$ cat src/rtl/serial_add_sub_unit_pkg.sv
// Shared ALU definitions: datapath width, op-select codes and the serial unit's state encoding.
package serial_add_sub_unit_pkg;

    localparam int ALU_WIDTH = 32;

    localparam logic OP_ADD = 1'b0;
    localparam logic OP_SUB = 1'b1;

    typedef enum logic [1:0] {
        ST_IDLE = 2'd0,
        ST_RUN  = 2'd1,
        ST_DONE = 2'd2
    } state_t;

endpackage

$ cat src/rtl/serial_add_sub_unit_if.sv
// Start/done operand and result bundle between an ALU sequencer and the serial add/sub unit.
interface serial_add_sub_unit_if
    import serial_add_sub_unit_pkg::*;
    #(parameter int WIDTH = ALU_WIDTH);

    logic             start;
    logic             sub;
    logic [WIDTH-1:0] A;
    logic [WIDTH-1:0] B;
    logic             busy;
    logic             done;
    logic [WIDTH-1:0] result;
    logic             cout;
    logic             overflow;

    modport master (
        output start, sub, A, B,
        input  busy, done, result, cout, overflow
    );

    modport slave (
        input  start, sub, A, B,
        output busy, done, result, cout, overflow
    );

endinterface

$ cat src/rtl/serial_add_sub_unit_full_adder.sv
// Existing 1-bit full adder cell reused by the bit-serial add/sub datapath.
module full_adder (
    input  logic Ai,
    input  logic Bi,
    input  logic Cini,
    output logic Di,
    output logic Couti
);

    assign Di    = Ai ^ Bi ^ Cini;
    assign Couti = (Ai & Bi) | (Cini & (Ai ^ Bi));

endmodule

$ cat src/rtl/serial_add_sub_unit.sv
// Bit-serial WIDTH-bit adder/subtractor: one full_adder, LSB first, one operation per WIDTH+2 cycles.
//   state   | meaning
//   ST_IDLE | waiting for start; result/cout/overflow hold the last operation
//   ST_RUN  | one operand bit pair summed per clock, busy = 1
//   ST_DONE | single-cycle done pulse, then back to ST_IDLE
module serial_add_sub_unit
    import serial_add_sub_unit_pkg::*;
    #(parameter int WIDTH = ALU_WIDTH)
(
    input  logic                 clk,
    input  logic                 rst_n,
    serial_add_sub_unit_if.slave bus
);

    localparam int CNT_W = $clog2(WIDTH);
    localparam logic [CNT_W-1:0] CNT_LAST = CNT_W'(WIDTH - 1);

    state_t           state;
    state_t           state_nxt;
    logic [WIDTH-1:0] a_sr;
    logic [WIDTH-1:0] b_sr;
    logic [WIDTH-1:0] result_q;
    logic [CNT_W-1:0] cnt;
    logic             carry;
    logic             cout_q;
    logic             ovf_q;
    logic             fa_sum;
    logic             fa_cout;
    logic             last_bit;

    full_adder u_full_adder (
        .Ai    (a_sr[0]),
        .Bi    (b_sr[0]),
        .Cini  (carry),
        .Di    (fa_sum),
        .Couti (fa_cout)
    );

    assign last_bit = (cnt == CNT_LAST);

    always_ff @(posedge clk or negedge rst_n) begin
        if (!rst_n) begin
            state <= ST_IDLE;
        end else begin
            state <= state_nxt;
        end
    end

    always_comb begin
        state_nxt = state;
        case (state)
            ST_IDLE: if (bus.start) state_nxt = ST_RUN;
            ST_RUN:  if (last_bit)  state_nxt = ST_DONE;
            ST_DONE: state_nxt = ST_IDLE;
            default: state_nxt = ST_IDLE;
        endcase
    end

    // Subtraction is A + ~B + 1: B is inverted at capture and the +1 enters as the initial carry.
    always_ff @(posedge clk or negedge rst_n) begin
        if (!rst_n) begin
            a_sr     <= '0;
            b_sr     <= '0;
            result_q <= '0;
            cnt      <= '0;
            carry    <= 1'b0;
            cout_q   <= 1'b0;
            ovf_q    <= 1'b0;
        end else begin
            case (state)
                ST_IDLE: begin
                    if (bus.start) begin
                        a_sr  <= bus.A;
                        b_sr  <= bus.B ^ {WIDTH{bus.sub}};
                        carry <= bus.sub;
                        cnt   <= '0;
                    end
                end
                ST_RUN: begin
                    result_q <= {fa_sum, result_q[WIDTH-1:1]};
                    a_sr     <= a_sr >> 1;
                    b_sr     <= b_sr >> 1;
                    carry    <= fa_cout;
                    cnt      <= cnt + CNT_W'(1);
                    if (last_bit) begin
                        cout_q <= fa_cout;
                        ovf_q  <= carry ^ fa_cout;
                    end
                end
                default: ;
            endcase
        end
    end

    assign bus.busy     = (state == ST_RUN);
    assign bus.done     = (state == ST_DONE);
    assign bus.result   = result_q;
    assign bus.cout     = cout_q;
    assign bus.overflow = ovf_q;

endmodule

$ cat src/flat_wrapper.sv
// flat-port wrapper written by rule: the top's interface ports become plain ports
module serial_add_sub_unit_flat import serial_add_sub_unit_pkg::*;
#(parameter int WIDTH = ALU_WIDTH)
  (clk, rst_n, bus_start, bus_sub, bus_A, bus_B, bus_busy, bus_done, bus_result, bus_cout, bus_overflow);
  serial_add_sub_unit_if #(.WIDTH(WIDTH)) bus_i ();
  input  logic clk;
  input  logic rst_n;
  input wire logic [$bits(bus_i.start)-1:0] bus_start;
  input wire logic [$bits(bus_i.sub)-1:0] bus_sub;
  input wire logic [$bits(bus_i.A)-1:0] bus_A;
  input wire logic [$bits(bus_i.B)-1:0] bus_B;
  output wire logic [$bits(bus_i.busy)-1:0] bus_busy;
  output wire logic [$bits(bus_i.done)-1:0] bus_done;
  output wire logic [$bits(bus_i.result)-1:0] bus_result;
  output wire logic [$bits(bus_i.cout)-1:0] bus_cout;
  output wire logic [$bits(bus_i.overflow)-1:0] bus_overflow;
  assign bus_i.start = bus_start;
  assign bus_i.sub = bus_sub;
  assign bus_i.A = bus_A;
  assign bus_i.B = bus_B;
  assign bus_busy = bus_i.busy;
  assign bus_done = bus_i.done;
  assign bus_result = bus_i.result;
  assign bus_cout = bus_i.cout;
  assign bus_overflow = bus_i.overflow;
  serial_add_sub_unit #(.WIDTH(WIDTH)) u_core (.clk(clk), .rst_n(rst_n), .bus(bus_i));
endmodule
$ cat config.mk
export PLATFORM = asap7
export DESIGN_NAME = serial_add_sub_unit_flat
export DESIGN_NICKNAME = d
export VERILOG_FILES = /design/src/rtl/serial_add_sub_unit_pkg.sv /design/src/rtl/serial_add_sub_unit_if.sv /design/src/rtl/serial_add_sub_unit_full_adder.sv /design/src/rtl/serial_add_sub_unit.sv /design/src/flat_wrapper.sv
export SDC_FILE = /design/constraint.sdc
export NUM_CORES = 1
export LEC_CHECK = 0
export BUFFER_PORTS_ARGS = -buffer_cell BUFx2_ASAP7_75t_R
export CAP_MARGIN = 10
export CORE_UTILIZATION = 50
export CORNER = BC
export CTS_BUF_LIST = BUFx4_ASAP7_75t_R
export CTS_CLUSTER_SIZE = 28
export DETAILED_ROUTE_END_ITERATION = 8
export PLACE_DENSITY = 0.76
export SETUP_SLACK_MARGIN = 50.0
export SLEW_MARGIN = 20
export SYNTH_ARGS = -nofsm -noshare
export SYNTH_HDL_FRONTEND = slang
export SYNTH_SLANG_ARGS = --single-unit
export TNS_END_PERCENT = 5
$ cat constraint.sdc
# times in ps, capacitances in fF
create_clock -name clk -period 190 [get_ports clk]
set_input_delay 19 -clock clk [delete_from_list [all_inputs] [get_ports clk]]
set_output_delay 19 -clock clk [all_outputs]
set_load 5 [all_outputs]
## Word-level counts from Yosys, hierarchy flattened

Cells that the tools add are included.

- Logic and storage cells: 37
- Register bits: 106

- $add $sub $neg: 1
- Bitwise gates (word level): 7
- Reductions and logical operators: 5
- Muxes and demuxes: 11
- Eq/ne operators: 5

Operator list:

| operator | count |
|---|---|
| 32-bit one-hot mux with 2 select lines | 2 |
| 32-bit two-way mux | 2 |
| 32-bit bitwise XOR | 1 |
| 5-bit one-hot mux with 2 select lines | 1 |
| 2-bit AND reduction | 3 |
| 5-bit by 1-bit adder with 5-bit output, second input constant | 1 |
| 5-bit == test, second input constant | 1 |
| 5-bit two-way mux | 1 |
| 2-bit two-way mux | 2 |
| 2-bit one-hot mux with 2 select lines | 1 |
| 1-bit bitwise XOR | 3 |
| 1-bit bitwise AND | 2 |
| 2-bit by 1-bit == test with 1-bit output, second input constant | 1 |
| 2-bit == test, second input constant | 1 |
| 2-bit logical NOT | 1 |
| 2-bit by 1-bit != test with 1-bit output, second input constant | 1 |
| 2-bit != test, second input constant | 1 |
| 1-bit one-hot mux with 2 select lines | 1 |
| 2-bit nonzero test | 1 |
| 1-bit two-way mux | 1 |
| 1-bit OR | 1 |

## Logic depth before layout (Yosys ltp)

Gate-level depths: netlist of the first run.

- Word-level depth: 4
- Depth in mapped cells: 6

## By module

From an unflattened synthesis of the first run, not the netlist that was laid out.

- Cell total of the unflattened synthesis: 540
- Area total of the unflattened synthesis: 79.578 µm²

Modules (own cells, without submodules):

| module | area an instance (µm²) | cells each | instances |
|---|---|---|---|
| serial_add_sub_unit | 79.228 | 537 | 1 |
| full_adder | 0.350 | 3 | 1 |

## Least setup slack after synthesis of the first run

OpenSTA, ideal clock, no wires.

- Path kind: flip-flop to flip-flop
- Start: register u_core.cnt[2]
- End: register u_core.cout_q (netlist: u_core.bus.cout)
- Period minus slack after synthesis: 160.3 ps
- Path buffers: 0
- Setup time: 15.3 ps
- Cell stages (with the launch flop): 5
- Data arrival time: 145.0 ps
- Path slack: 29.7 ps
- Required time: 174.7 ps
- Cells stage by stage: DFFASRHQNx1 > OR4x1 > OR4x2 > AND2x2 > AOI21x1

- Word-level cells in the longest chain between the ends: 2

RTL lines:

| element | line | source |
|---|---|---|
| start, declared | serial_add_sub_unit.sv:23 | `logic [CNT_W-1:0] cnt;` |
| start signal, assigned | serial_add_sub_unit.sv:84 | `cnt <= cnt + CNT_W'(1);` |
| 5-bit == test | serial_add_sub_unit.sv:39 | `assign last_bit = (cnt == CNT_LAST);` |
| 2-bit AND reduction (no source line) | -- |  |
| end signal, assigned | serial_add_sub_unit.sv:86 | `cout_q <= fa_cout;` |
| end, declared | serial_add_sub_unit.sv:25 | `logic cout_q;` |

Every way passes these cells.
A chain may end at the register's enable or synchronous reset.

## Final worst setup path of the first run

- Start: register u_core.state[1]
- End: register u_core.cnt[2]

- Word-level cells in the longest chain between the ends: 3

RTL lines:

| element | line | source |
|---|---|---|
| start, declared | serial_add_sub_unit.sv:18 | `state_t state;` |
| start signal, assigned | serial_add_sub_unit.sv:45 | `state <= state_nxt;` |
| 2-bit by 1-bit == test with 1-bit output or 2-bit logical NOT (tied branches) | serial_add_sub_unit.sv:70 | `case (state)` |
| 2-bit nonzero test (no source line) or 2-bit != test (tied branches) | -- |  |
| 2-bit AND reduction (no source line) | -- |  |

Several ways; a longest one is shown, not always the timed one.

==> results of run 1 <==
## repair_timing
action                                 in CTS  in global routing
setup endpoints to repair                 142                142
gates resized for setup                     8                 20
hold buffers                               14                 10
setup buffers                              14                 10
cloned                                      1                  9
pin swaps                                   4                 10
endpoints found under the hold margin      30                 10
## path summary, 6_finish.rpt
kind | end | slack [ps] | cells past startpoint
setup / recovery | u_core.cnt[2]$_DFFE_PN0P_ | 6 | 6
hold / removal | u_core.a_sr[15]$_DFFE_PN0P_ | 0.7 | 4
setup reg to reg | u_core.cnt[2]$_DFFE_PN0P_ | 6 | 6
hold reg to reg | u_core.b_sr[31]$_DFFE_PN0P_ | 47 | 2
max in group asynchronous | u_core.b_sr[31]$_DFFE_PN0P_ | 147 | 4
min in group asynchronous | u_core.a_sr[13]$_DFFE_PN0P_ | 9 | 4
## cells in the mapped netlist
cell and number:
OA21x2_ASAP7_75t_R 67, AND3x1_ASAP7_75t_R 35, FAx1_ASAP7_75t_R 1, NOR2x1_ASAP7_75t_R 33, OAI21x1_ASAP7_75t_R 2, INVx1_ASAP7_75t_R 104, NAND2x1_ASAP7_75t_R 3, OR2x2_ASAP7_75t_R 1
OR4x1_ASAP7_75t_R 2, NAND2x2_ASAP7_75t_R 1, AND2x2_ASAP7_75t_R 4, BUFx6f_ASAP7_75t_R 2, BUFx2_ASAP7_75t_R 31, XNOR2x2_ASAP7_75t_R 31, BUFx3_ASAP7_75t_R 9, TIEHIx1_ASAP7_75t_R 1
AO22x1_ASAP7_75t_R 1, OA222x2_ASAP7_75t_R 31, AO21x1_ASAP7_75t_R 35, OA211x2_ASAP7_75t_R 1, DFFASRHQNx1_ASAP7_75t_R 106, OR3x1_ASAP7_75t_R 31, OR5x1_ASAP7_75t_R 1, OR4x2_ASAP7_75t_R 1
XOR2x2_ASAP7_75t_R 3, AOI21x1_ASAP7_75t_R 1, AO32x1_ASAP7_75t_R 2, INVx2_ASAP7_75t_R 2, INVx3_ASAP7_75t_R 1
## report_power, final
group	total, mW	switching (mW)	internal, mW	leakage, nW
registers	1.47	0.193	1.28	11.8
clock network	0.438	0.299	0.139	1.14
logic	2.31	1.10	1.21	43.3
total	4.22	1.59	2.62	56.2
## through the flow
stage	cell area (um^2)	power [mW]	hold WS, ps	worst slack [ps]	utilization (%)
after floorplan	84.96	3.230	2.097	31.50	-
after global placement	94.16	3.541	33.59	7.710	60.25
after detailed placement	94.16	3.574	35.45	3.398	60.25
after CTS	98.63	4.053	0.1271	9.215	63.12
after global routing	102.7	4.349	-0.1588	1.935	65.74
final	102.7	4.217	0.7420	6.328	65.74
## kinds of logic after synthesis
kind of cell | Yosys count | share of synthesized area, %
buf+inv | 149 | 10.09
compound gates | 140 | 20.18
simple gates | 112 | 12.42
flops | 106 | 50.19
xor+xnor | 34 | 6.811
fa+ha+maj | 1 | 0.2550
other cells | 1 | 0.05463
## cell type report
| cell class | count | area, um^2 |
|---|---|---|
| fill | 772 | 53.54 |
| sequential | 106 | 40.18 |
| multi-input combinational | 288 | 31.97 |
| timing repair buffer | 180 | 16.74 |
| inverter | 107 | 4.782 |
| tie | 106 | 4.636 |
| tap | 92 | 2.683 |
| clock buffer | 9 | 0.9185 |
| clock inverter | 7 | 0.8165 |
## tightest hold or removal path, cell delays in order
cell                delay (ps)
BUFx2_ASAP7_75t_R           10
AND3x1_ASAP7_75t_R          10
OA21x2_ASAP7_75t_R          16
AO21x1_ASAP7_75t_R          13
## placed cells by master (no fill, tap or decap), types with 3 or more instances in the layout
cell type                instances
BUFx2_ASAP7_75t_R              125
DFFASRHQNx1_ASAP7_75t_R        106
TIEHIx1_ASAP7_75t_R            106
INVx1_ASAP7_75t_R              102
OA21x2_ASAP7_75t_R              68
AO21x1_ASAP7_75t_R              35
AND3x1_ASAP7_75t_R              35
NOR2x1_ASAP7_75t_R              33
OR3x1_ASAP7_75t_R               31
XNOR2x2_ASAP7_75t_R             31
OA222x2_ASAP7_75t_R             31
BUFx3_ASAP7_75t_R               27
BUFx6f_ASAP7_75t_R              15
BUFx4_ASAP7_75t_R               10
INVx2_ASAP7_75t_R                4
INVx3_ASAP7_75t_R                4
AND2x2_ASAP7_75t_R               3
XOR2x2_ASAP7_75t_R               3
BUFx16f_ASAP7_75t_R              3
BUFx12f_ASAP7_75t_R              3
## sequential cells by signal, summed over array words and instances, names as in the netlist
name                 count
u_core.bus.cout          1
u_core.bus.overflow      1
u_core.carry             1
u_core.cnt               5
u_core.bus.result       32
u_core.state             2
u_core.b_sr             32
u_core.a_sr             32
## per-layer routing
| layer | wire length [um] | vias up |
|---|---|---|
| M4 | 163 | 70 |
| M7 | 0 | - |
| M5 | 68 | 0 |
| M2 | 577 | 3281 |
| M1 | - | 2200 |
| M3 | 835 | 368 |
| M6 | 0 | 0 |
==> reports/results.txt, run 1 <==
Most crowded layer after global routing: M2. The count of nets left with antenna violations once routing finished came out at 0. Maximum vdd drop: 0.009442 V.

The number of global-route vias before repair was 5,340. The worst setup path is launched from a register. The worst setup path is captured at a register. Global routing used 8.848% of the available tracks across all layers.

Setup repair after global routing could not meet its margin everywhere. Launch point of the worst path: u_core.state[1]$_DFFE_PN0P_. The worst setup path is of the register to register kind. The logs give 0 for the final global-route overflow total and 19.70% for the M2 demand-to-capacity share in global routing. The startpoint identified for the worst register-to-register timing path is u_core.state[1]$_DFFE_PN0P_. Among cell families on the critical path, the largest total delay comes from flip-flops. Standard cell with the maximum stage delay on the critical path: DFFASRHQNx1_ASAP7_75t_R. The total wirelength of the detailed-routed design is 1646 um, and the routability-driven placement congestion ratio is 0.5563. For the clock buffer count from CTS, the log shows 9. The wire-length estimate of the detail-placed layout is 1028 um. Dividing the detail-routed wire length by the instance count gives 1.839 um. The tools report the library cell used as clock root buffer as BUFx4_ASAP7_75t_R. In this run the power density over the cells is 41,050 nW/um^2. The logs give 0 for the count of final max-slew check failures and 543 for the post-synthesis instance total.

The run gives 821 as the number of placed instances, taps included. On the final layout, the worst clock skew is 5.232 ps. The buffers plus inverters on the worst setup path came out at 3.

Max-cap violations in this run came to 0. The total number of vias was 5,919; the data required time of the worst path was 227 ps. The worst hold path begins at bus_A[15].

In the routed design, unresolved DRC markers number 0. Compared with the post-synthesis result, the final layout area differs by 28.32%. The longest individual stage delay on the worst path came out at 55 ps.

The logs give 80.06 um^2 for the synthesized cell area and 56.21 nW for the standby leakage power. Cell type with the largest total area after synthesis: DFFASRHQNx1_ASAP7_75t_R. Counting distinct cell types in the post-synthesis netlist gives 29. The finished layout holds 895 standard cells, fillers aside. The register clock-pin slew on the reported worst setup and hold paths is 26 ps, and the final worst-path cycle share is 96.67%. The top cell type's share of synthesized area is 50.19%. The register bit count reported by yosys came out at 106.

The floorplan has 46 rows. The count of buffers inserted at the top-level ports was 103; the average footprint of a synthesized cell was 0.1474 um^2. Global routing consumed, on the M3 layer, 17.90% of the routing resources. At the worst endpoint, the arrival time is 221 ps. For this configuration, the core starts out at a cell density of 51.23%. The core outline area is 156.3 um^2. The cell that appears most often on the critical path is BUFx3_ASAP7_75t_R. The signal on the critical path passes through INVx2 > BUFx3 > BUFx3 > OR4x1 > XOR2x2 > AND2x2. The run finished with clean final reports. Ranked by total cell area, the synthesized netlist is headed by DFFASRHQNx1_ASAP7_75t_R (50%), OA21x2_ASAP7_75t_R (8.5%), OA222x2_ASAP7_75t_R (6.8%).

Setup violations remaining at the end of the flow were counted as 0. TritonCTS built the clock tree. The tools report the first-iteration detailed-routing DRC count as 154.

The maximum clock rate was 5445 MHz; the number of clock sinks seen by CTS was 106. The tools report the antenna diode count as 0. The proportion of layout cells with a drive suffix above 1 was 42.71%; the die outline height was 14.65 um. The share of the Yosys chip area taken by registers is 50.19%. Entering global routing, the biggest net connects 84 pins. Clock latency of the later-clocked register in the worst-skew pair: 53 ps. The worst-margin pin slew is 73.41 ps. Dividing the detail-routed via count by the number of cells gives 6.613. In the global route stage, M4 resource usage came out at 2.587%. The first global-routing pass estimated 2462 um of wire. The die covers 214.7 um^2. Headroom to the max-slew limit came out at 77.06%. In this run the worst hold path is classified as input pin to register. Final critical-path required period: 183.7 ps. For the number of levels in the clock H-tree, the log shows 3. Along the worst path, the maximum fanout reaches 3.

No sink is reached through more buffers than the 2 on the longest clock path. The tools report the number of warnings reported in the yosys synthesis log as 1. For this design the top-level I/O count stands at 104. The die span in x is 14.65 um. The tools report the first-pass iteration count of the detailed router as 4.

For the final-report hold violation count, the log shows 0. The final layout contains 867 nets. The run gives 0 ps as the setup total negative slack.
Power figures use the tool's default switching activity.
==> run 2: changes to the inputs <==
- CORE_ASPECT_RATIO: unset -> 2
- SYNTH_HIERARCHICAL: unset -> 1
- SYNTH_MINIMUM_KEEP_SIZE: unset -> 0
==> run 2 against run 1 <==
Clock skew fell by 0.55 ps. Sequential share of layout area decreased by 1.8 points. Maximum frequency fell by 1.3%. Synthesized cell count down 0.55%. Worst hold slack better by 1.5 ps. Critical path depth down 2. Core utilization is 3.5 points higher. Critical path type is now register to output port. Critical endpoint is now bus_done. Largest power group unchanged. Highest routed layer unchanged.
==> reports/results.txt, run 2 <==
The run finished with clean final reports. The average footprint of a synthesized cell is 0.1474 um^2 (about the same), and the number of library cell types mapped by synthesis is 26 (-10%). The tools report the launch point of the worst path as u_core/state[0]$_DFFE_PN0P_. The sequential element share of the synthesized area came out at 50.49% (+0.30 points). The standby leakage power is 60.24 nW (+7.2%). STA classifies the critical path endpoint as an output port. The die span in x is 10.92 um (-25%). The setup clock skew after layout is 4.678 ps (-0.5535 ps), and the synthesized cell area is 79.58 um^2 (-0.60%).

For the first-iteration detailed-routing DRC count, the log shows 133 (-14%). Among all cell types in the netlist, the one instantiated most often is DFFASRHQNx1_ASAP7_75t_R. The tools report the number of buffers on the longest clock path as 2 (unchanged). The proportion of layout cells with a drive suffix above 1 was 47.93% (+5.2 points). The run gives 106 (unchanged) as the number of clock sinks seen by CTS.

The tools report the final-report hold violation count as 0 (unchanged). The total number of placement rows was 65 (+41%); the setup slack of the most critical reg-to-reg path was 4 ps (-2 ps). The core outline area was 155.4 um^2 (-0.54%). The remaining antenna violation count is 0 (unchanged), and the final worst-path cycle share is 97.95% (+1.3 points).

The launch instance of the worst register-to-register path was u_core/state[0]$_DFFE_PN0P_. The routability-driven placement congestion ratio came out at 0.5201 (-6.5%). The hold-critical path depth was 4 (unchanged). The worst hold path terminates at u_core/a_sr[21]$_DFFE_PN0P_. Ranked by total cell area, the synthesized netlist is headed by DFFASRHQNx1_ASAP7_75t_R (50%), OA21x2_ASAP7_75t_R (7.4%), OA222x2_ASAP7_75t_R (6.8%). The placed standard-cell area is 94.93 um^2 (+0.82%). The data required time of the worst path is 171 ps (-56 ps). The library cell used most frequently in the layout, excluding fill and tap cells, is BUFx2_ASAP7_75t_R. The endpoint identified for the worst register-to-register timing path is u_core/cnt[2]$_DFFE_PN0P_. The tools report the worst hold slack as 2.249 ps (+1.507 ps). The cell count of the worst reg-to-reg path was 6 (unchanged). The sort of element at the start of the critical path was a register.

The number of placed instances, taps included is 858 (+4.5%), and the wire length on M2 is 527 um (-8.7%). The register bit count reported by yosys came out at 106 (unchanged). The total number of vias was 6,069 (+2.5%); the routed wire length on M3 was 1003 um (+20%). By startpoint and endpoint, the worst setup path is classified as register to output port. The area used by sequential logic in the layout was 40.18 um^2 (unchanged). The total of max-cap violations is 0 (unchanged). HPWL reported at the end of detailed placement: 1134 um (+10%). The run gives 5373 MHz (-1.3%) as the maximum clock rate. In this run the most critical hold path is launched from bus_A[21]. The wire length of the first global-routing pass is 2709 um (+10%), and the worst slew margin relative to its limit is 81.61% (+4.6 points). The overall routing resource usage was 9.597% (+0.75 points).

The data arrival at the endpoint of the critical path is 167 ps (-54 ps). The number of levels in the clock H-tree is 3 (unchanged). The peak fanout along the critical path is 3 (unchanged).

The first-pass iteration count of the detailed router was 5 (+1); the total wirelength of the detailed-routed design was 1761 um (+7.0%). For the clock latency of the later-clocked register in the worst-skew pair, the log shows 51 ps (about the same). The M4 routed wirelength came out at 158 um (-3.1%).

Post-synthesis instance total: 540 (-0.55%). The logs give 4.583 mW (+8.7%) for the total power and 0 (unchanged) for the antenna diode count. The detail-routed net length per standard cell came out at 1.854 um (+0.79%).

The tightest min-delay check is of the input pin to register type. Setup repair after global routing could not meet its margin everywhere. The register clock-pin slew on the reported worst setup and hold paths was 24 ps (-2 ps); the I/O pin count was 104 (unchanged).

The run gives 0 (unchanged) as the count of final max-slew check failures. The top cell type's share of synthesized area was 50.49% (+0.30 points); the worst-margin pin slew was 58.84 ps (-14.57 ps). The clock buffer count from CTS was 9 (unchanged).

The share of flip-flops with an asynchronous set or reset is 100.0% (unchanged). The final global-route overflow total was 0 (unchanged). The final critical-path required period came out at 186.1 ps (+2.440 ps). The tools report the post-layout net count as 884 (+2.0%). The cell type with the largest total area after synthesis was DFFASRHQNx1_ASAP7_75t_R. In the layout the commonest cells are BUFx2_ASAP7_75t_R (115), DFFASRHQNx1_ASAP7_75t_R (106), TIEHIx1_ASAP7_75t_R (106).

The area of the multi-input gates is 31.80 um^2 (-0.55%). The tools report the number of standard cells in the final layout excluding fillers as 950 (+6.1%). The layout overhead on the synthesized area came out at 35.16%.

The count of buffers inserted at the top-level ports was 103 (unchanged). The area of the die is 216.7 um^2 (+0.90%), and the worst setup timing slack at the placement stage is 7.468 ps (+4.070 ps). The post-route DRC violation count is 0 (unchanged). The logs give 723 (-6.3%) for the number of fillers in the final layout and 0.01196 V (+27%) for the maximum vdd drop. TritonCTS built the clock tree. The effective utilization at floorplan was 51.20% (about the same); the mean number of vias per cell was 6.388 (-3.4%). The number of global-route vias before repair was 5,727 (+7.2%). The library cell used as clock root buffer was BUFx4_ASAP7_75t_R.

The run gives 34 (+33) as the number of warnings reported in the yosys synthesis log. The total power per unit cell area is 42,610 nW/um^2 (+3.8%), and the final non-filler cell area is 107.6 um^2 (+4.7%). For the largest net degree at the start of global routing, the log shows 38 (-55%).

The most used flip-flop cell after synthesis is DFFASRHQNx1_ASAP7_75t_R. Die outline height: 19.84 um (+35%). Count of final setup violators: 0 (unchanged).

By count the netlist is led by DFFASRHQNx1_ASAP7_75t_R (106), INVx1_ASAP7_75t_R (104), OA21x2_ASAP7_75t_R (58), BUFx2_ASAP7_75t_R (38), OR3x1_ASAP7_75t_R (37). The run gives 3.889 ps (-2.440 ps) as the setup slack after layout.
[run 2: cell count changes in the layout (fill, tap and decap cells not counted), sizes merged, moves of 5 or more]
cell   change
BUF       +18
OR3        +6
OA211      +5
OA21      -10
NOR2       -5
[run 2: area by class of cell]
class / instances / share of cell area, %
repair inverters: 1 / 0.1084
inverters: 110 / 5.083
clock buffers: 9 / 0.8540
clock inverters: 7 / 0.7862
repair buffers: 198 / 18.41
tie cells: 106 / 4.311
flip-flops and latches: 106 / 37.36
multi-input cells: 283 / 29.56
well taps: 130 / 3.524
[run 2: critical path, stage by stage (launching register included)]
cell,delay (ps)
DFFASRHQNx1_ASAP7_75t_R,53
BUFx10_ASAP7_75t_R,23
BUFx12f_ASAP7_75t_R,13
AND2x4_ASAP7_75t_R,14
BUFx6f_ASAP7_75t_R,13
[run 2: how the worst max path moves through the flow]
stage | slack (ps) | endpoint | cells after the start
final | 4 | bus_done | 4
after global routing | -2 | bus_done | 4
after CTS | 3 | bus_done | 4
after detailed placement | 7 | u_core/a_sr[7]$_DFFE_PN0P_ | 5
after global placement | 11 | u_core/a_sr[7]$_DFFE_PN0P_ | 5
after floorplan | 33 | u_core/bus.cout$_DFFE_PN0P_ | 4
[run 2: cell families after synthesis]
group,count (synthesis),synth area share [%]
AOI/OAI and AO/OA,140,20.50
xor gates and xnor gates,34,6.852
adders and majority gates,1,0.2565
buffers and inverters,151,10.00
DFF,106,50.49
other,1,0.05497
and+or+nand+nor,107,11.84
[run 2: repair_timing]
item                                    CTS  global route
cloned                                    6             4
pin swaps                                 3            46
hold buffers                             28            20
setup buffers                            15             3
endpoints found under the setup margin  142           142
endpoints found under the hold margin    42            20
resized for setup                        27           164
[run 2: layer usage]
layer  part of all wire [%]  global-route usage, %
M2                       30                  18.76
M3                       57                  21.49
M4                      9.0                  2.554
M5                      4.0                  3.853
M6                        0                      0
M7                        0                      0
[run 2: power by group]
part,switching (mW),internal (mW)
sequential,0.231,1.28
clock,0.304,0.141
combinational,1.20,1.43
total,1.73,2.85
[run 2: metrics by stage]
stage	TNS [ps]	util, %
after floorplan	0	-
final	0	69.20
after CTS	0	65.32
after detailed placement	0	61.08
after global routing	-3.921	69.20
after global placement	0	61.08
